$ cat src/rtl/bitrev_stream_buf.sv
// Streaming bit-reversal reorder buffer.
// Samples arrive in natural order, one per cycle, and each N-sample frame is
// emitted in bit-reversed order. Two frame banks ping-pong so the next frame
// can be written while the previous one drains.
module bitrev_stream_buf #(
    parameter int unsigned IDX_WIDTH  = 5,
    parameter int unsigned DATA_WIDTH = 32
) (
    input  logic                  clock,
    input  logic                  reset,
    input  logic                  in_valid,
    output logic                  in_ready,
    input  logic [DATA_WIDTH-1:0] in_data,
    output logic                  out_valid,
    input  logic                  out_ready,
    output logic [DATA_WIDTH-1:0] out_data,
    output logic                  out_last
);

    localparam int unsigned        IDX_SIZE = 2 ** IDX_WIDTH;
    localparam logic [IDX_WIDTH-1:0] LAST_IDX = IDX_WIDTH'(IDX_SIZE - 1);

    // Reverse the bit order of a frame index.
    function automatic logic [IDX_WIDTH-1:0] bitrev(input logic [IDX_WIDTH-1:0] idx);
        logic [IDX_WIDTH-1:0] r;
        r = '0;
        for (int b = 0; b < int'(IDX_WIDTH); b++) begin
            r[b] = idx[int'(IDX_WIDTH) - 1 - b];
        end
        return r;
    endfunction

    // Frame storage: bank contents are deliberately not reset.
    logic [DATA_WIDTH-1:0] mem_q [2][IDX_SIZE];

    // Control state.
    logic [1:0]           full_q,    full_d;
    logic                 wr_bank_q, wr_bank_d;
    logic                 rd_bank_q, rd_bank_d;
    logic [IDX_WIDTH-1:0] wr_cnt_q,  wr_cnt_d;
    logic [IDX_WIDTH-1:0] rd_cnt_q,  rd_cnt_d;

    // Registered outputs.
    logic                  in_ready_q,  in_ready_d;
    logic                  out_valid_q, out_valid_d;
    logic                  out_last_q,  out_last_d;
    logic [DATA_WIDTH-1:0] out_data_q,  out_data_d;

    // Transfer qualifiers, derived from registered state only.
    logic                 wr_fire;
    logic                 rd_fire;
    logic [IDX_WIDTH-1:0] wr_addr;
    logic [DATA_WIDTH-1:0] rd_word;

    // Handshake decode: a transfer needs the target bank in the right state.
    always_comb begin
        wr_fire = in_valid  && !full_q[wr_bank_q];
        rd_fire = out_ready &&  full_q[rd_bank_q];
        wr_addr = bitrev(wr_cnt_q);
    end

    // Next-state logic for counters, bank pointers and full flags.
    always_comb begin
        full_d    = full_q;
        wr_bank_d = wr_bank_q;
        rd_bank_d = rd_bank_q;
        wr_cnt_d  = wr_cnt_q;
        rd_cnt_d  = rd_cnt_q;

        if (wr_fire) begin
            if (wr_cnt_q == LAST_IDX) begin
                full_d[wr_bank_q] = 1'b1;
                wr_bank_d         = ~wr_bank_q;
                wr_cnt_d          = '0;
            end else begin
                wr_cnt_d = wr_cnt_q + IDX_WIDTH'(1);
            end
        end

        // The read bank is always the other bank when a write completes,
        // so the set above and the clear below never collide.
        if (rd_fire) begin
            if (rd_cnt_q == LAST_IDX) begin
                full_d[rd_bank_q] = 1'b0;
                rd_bank_d         = ~rd_bank_q;
                rd_cnt_d          = '0;
            end else begin
                rd_cnt_d = rd_cnt_q + IDX_WIDTH'(1);
            end
        end
    end

    // Output look-ahead: compute next-cycle outputs from next-state values.
    always_comb begin
        in_ready_d  = !full_d[wr_bank_d];
        out_valid_d =  full_d[rd_bank_d];
        out_last_d  =  full_d[rd_bank_d] && (rd_cnt_d == LAST_IDX);

        // Forward the sample being written this cycle if it is the one read next.
        rd_word = mem_q[rd_bank_d][rd_cnt_d];
        if (wr_fire && (wr_bank_q == rd_bank_d) && (wr_addr == rd_cnt_d)) begin
            rd_word = in_data;
        end
        out_data_d = out_valid_d ? rd_word : '0;
    end

    // Control and output registers with asynchronous reset.
    always_ff @(posedge clock or posedge reset) begin
        if (reset) begin
            full_q      <= '0;
            wr_bank_q   <= 1'b0;
            rd_bank_q   <= 1'b0;
            wr_cnt_q    <= '0;
            rd_cnt_q    <= '0;
            in_ready_q  <= 1'b1;
            out_valid_q <= 1'b0;
            out_last_q  <= 1'b0;
            out_data_q  <= '0;
        end else begin
            full_q      <= full_d;
            wr_bank_q   <= wr_bank_d;
            rd_bank_q   <= rd_bank_d;
            wr_cnt_q    <= wr_cnt_d;
            rd_cnt_q    <= rd_cnt_d;
            in_ready_q  <= in_ready_d;
            out_valid_q <= out_valid_d;
            out_last_q  <= out_last_d;
            out_data_q  <= out_data_d;
        end
    end

    // Sample storage: write lands at the bit-reversed slot of the write bank.
    always_ff @(posedge clock) begin
        if (wr_fire) begin
            mem_q[wr_bank_q][wr_addr] <= in_data;
        end
    end

    assign in_ready  = in_ready_q;
    assign out_valid = out_valid_q;
    assign out_last  = out_last_q;
    assign out_data  = out_data_q;

endmodule
$ cat config.mk
export PLATFORM = ihp-sg13g2
export DESIGN_NAME = bitrev_stream_buf
export DESIGN_NICKNAME = d
export VERILOG_FILES = /design/src/rtl/bitrev_stream_buf.sv
export SDC_FILE = /design/constraint.sdc
export NUM_CORES = 2
export LEC_CHECK = 0
export BUFFER_PORTS_ARGS = -buffer_cell sg13g2_buf_2
export CAP_MARGIN = 20
export CORE_MARGIN = 25
export CORE_UTILIZATION = 40
export CTS_CLUSTER_SIZE = 4
export DETAILED_ROUTE_END_ITERATION = 6
export SKIP_LAST_GASP = 1
export SYNTH_ARGS = -nofsm -noshare
export SYNTH_HDL_FRONTEND = slang
export SYNTH_SLANG_ARGS = --single-unit
$ cat constraint.sdc
create_clock -name clock -period 2.5 [get_ports clock]
set_input_delay 0.5 -clock clock [delete_from_list [all_inputs] [get_ports clock]]
set_output_delay 0.5 -clock clock [all_outputs]
set_load 0.01 [all_outputs]
==> impl_metrics.py <==
metrics = {
    "run_status": {
        "status": "complete, but fails checks",
        "violations": "max-fanout violations",
    },
    "global_route": {
        "globalRouteOverflowTotal": 0,
        "grt_antenna_before_repair": 10,
        "grt_pass1_wl_um": 660300,
        "grt_max_degree": 17,
        "track_usage_pct": 11.21,
        "grt_pass1_vias": 73830,
    },
    "synthesis": {
        "syn_inst": 7523,
        "synth_warnings": 1,
        "avgSynthCellArea_um2": 24.19,
        "synth_area_um2": 182000,
        "synth.distinct_cells": 40,
        "ys_seq_area_share_pct": 56.45,
        "synth-seq-cells": 2097,
    },
    "timing": {
        "tightestPinTransition_ns": 0.6163,
        "drv_slew": 0,
        "period_needed_ns": 2.443,
        "max-slew-margin-rel_pct": 75.42,
        "grt_setup_unrepaired": "yes",
        "period_share_pct": 97.73,
        "finalSetupViolations": 0,
        "fanout_violations": 1,
        "skew_ns": 0.02185,
        "final_hold_viol_count": 0,
        "max_freq_mhz": 409.3,
        "tns_ns": 0,
    },
    "setup_path": {
        "cp.arrival_ns": 2.77,
        "end_kind": "flip-flop",
        "required_ns": 2.83,
        "cp-start-kind": "flip-flop",
        "reg2reg_depth": 11,
        "path_max_fanout": 5,
        "crit_type": "flip-flop to flip-flop",
        "rrSetupSlack_ns": 0.06,
    },
    "floorplan": {
        "ios": 71,
        "coreArea_um2": 453400,
        "die_w_um": 724.5,
        "die_area_um2": 524900,
        "start_util_pct": 40.14,
        "rows": 178,
        "taps": 0,
        "die_h_um": 724.5,
    },
    "detailed_routing": {
        "ant_nets": 0,
        "wl_metal4_um": 17930,
        "num_vias": 69760,
        "wl_um": 469700,
        "via_per_inst": 6.307,
        "wire_per_inst_um": 42.47,
        "metal2_length_um": 227600,
        "dr.pass1.iters": 7,
        "drtIter0Drc": 4698,
        "wl_metal3_um": 223300,
        "drc": 0,
    },
    "clock_tree": {
        "clkLatencyLatePin_ns": 0.50,
        "cts.clk_slew.worst_paths_ns": 0.02,
        "cts_root_buf": "buf_16",
        "ctsHoldBuffers": 0,
        "cts-buffers-inserted": 670,
        "cts.htree.levels": 7,
        "clock_path_buffers": 4,
        "cts_tree": "built",
        "clkSinkCount": 2097,
    },
    "cells_and_area": {
        "drive_above_1_share_pct": 14.08,
        "area.growth.synth_to_final_pct": 31.70,
        "final_cell_mix": "mux2_1 (2166), dfrbpq_1 (2096), tiehi (2048), buf_1 (822), buf_16 (779)",
        "layoutNonFillerInstCount": 11060,
        "fin_area_um2": 239700,
        "final_common_cell": "mux2_1",
        "nets": 11010,
        "n_antenna_cell": 0,
    },
    "run": {
        "cap_viol_max_count": 0,
    },
    "placement": {
        "placedCellCount": 10290,
        "detailed_place_hpwl_um": 352200,
        "port-buffer-count": 70,
        "post_dp_cell_area_um2": 205000,
        "gp_routability_congestion": 0.5069,
    },
    "worst_hold_path": {
        "hold_depth": 2,
        "worstHoldPathType": "input port to flip-flop",
    },
    "power_and_ir_drop": {
        "power_mw": 163.6,
        "powerDensity_nw_per_um2": 682.4,
        "ir_drop_mv": 25.30,
        "p_leak_nw": 15550,
    },
}
[sequential cells by signal, summed over array words and instances (netlist names)]
register / count
mem_q: 2048
out_last: 1
rd_cnt_q: 5
out_data: 32
wr_cnt_q: 5
wr_bank_q: 1
full_q: 2
in_ready: 1
rd_bank_q: 1
out_valid: 1
[synthesized netlist by cell type, drive strengths merged]
library cell / number / area, um2
a21o: 49 / 622.3
a21oi: 156 / 1421
a221oi: 111 / 1611
a22oi: 78 / 846.2
and2: 55 / 499.0
and3: 3 / 38.10
and4: 5 / 72.58
buf: 871 / 8881
dfrbpq: 2097 / 102700
inv: 84 / 486.3
mux2: 2168 / 39340
mux4: 328 / 12500
nand2: 545 / 3959
nand2b: 10 / 90.72
nand3: 155 / 1406
nand3b: 5 / 63.50
nand4: 114 / 1241
nor2: 140 / 1027
nor2b: 13 / 117.9
nor3: 97 / 880.0
nor4: 38 / 424.6
o21ai: 331 / 3003
or2: 49 / 444.5
or3: 4 / 50.80
or4: 4 / 58.06
tiehi: 1 / 7.258
xnor2: 10 / 145.2
xor2: 2 / 29.03
[logic make-up after synthesis]
group | count (synthesis) | synth area share (%)
muxes | 2496 | 28.48
DFF | 2097 | 56.45
and+or+nand+nor | 1237 | 5.700
buffers and inverters | 955 | 5.147
AOI/OAI and AO/OA | 725 | 4.123
xor gates and xnor gates | 12 | 0.09571
other | 1 | 0.003988
[cell type report]
type	instances	area, um2
repair buffers	1598	17140
fillers	22800	213800
clock inverters	2	12.70
multi-input cells	4470	69930
flip-flops and latches	2097	102700
inverters	84	486.3
tie cells	2048	14860
clock buffers	761	34520
[where the power goes]
group | switching, mW | internal, mW
clock network | 15.4 | 44.0
registers | 5.62 | 66.4
logic | 13.8 | 18.3
[metrics by stage]
step	utilization (%)	hold WS, ns	setup slack [ns]
floorplan	-	0.2616	0.3495
global placement	45.21	0.2716	-0.4993
detailed placement	45.21	0.2763	-0.9136
CTS	52.84	0.05952	-0.03216
global route	52.86	0.04226	-0.04465
finish	52.86	0.2628	0.05667
[routing by layer]
layer | vias up | part of all wire (%) | GRT usage, %
Metal3 | 1843 | 48 | 19.51
Metal2 | 33630 | 48 | 25.27
Metal4 | 68 | 3.8 | 0.5438
Metal5 | - | 0.18 | 0.02489
Metal1 | 34220 | - | -
[worst max-delay path, stage by stage (launching register included)]
cell	delay (ns)
dfrbpq_1	0.26
mux2_1	0.26
or4_1	0.22
nor3_1	0.29
nor3_1	0.11
a21o_1	0.14
buf_8	0.09
buf_1	0.10
or4_1	0.35
buf_1	0.15
buf_2	0.15
o21ai_1	0.18
[path summary, 6_finish.rpt]
check                                   startpoint                      end
setup reg to reg               wr_bank_q$_DFF_PP0_   out_data[22]$_DFF_PP0_
min in group asynchronous                    reset   out_data[10]$_DFF_PP0_
max in group asynchronous                    reset    rd_cnt_q[0]$_DFF_PP0_
hold reg to reg            mem_q[0][765]$_DFFE_PP_  mem_q[0][765]$_DFFE_PP_
setup / recovery               wr_bank_q$_DFF_PP0_   out_data[22]$_DFF_PP0_
hold / removal                         in_data[28]  mem_q[1][508]$_DFFE_PP_
[timing repair]
action / CTS / global route
pin swaps: 3 / 4
resized for setup: 6 / 10
endpoints found under the setup margin: 18 / 16
setup buffers: 2 / 5
No activity file was read; power rests on OpenSTA's default activity.
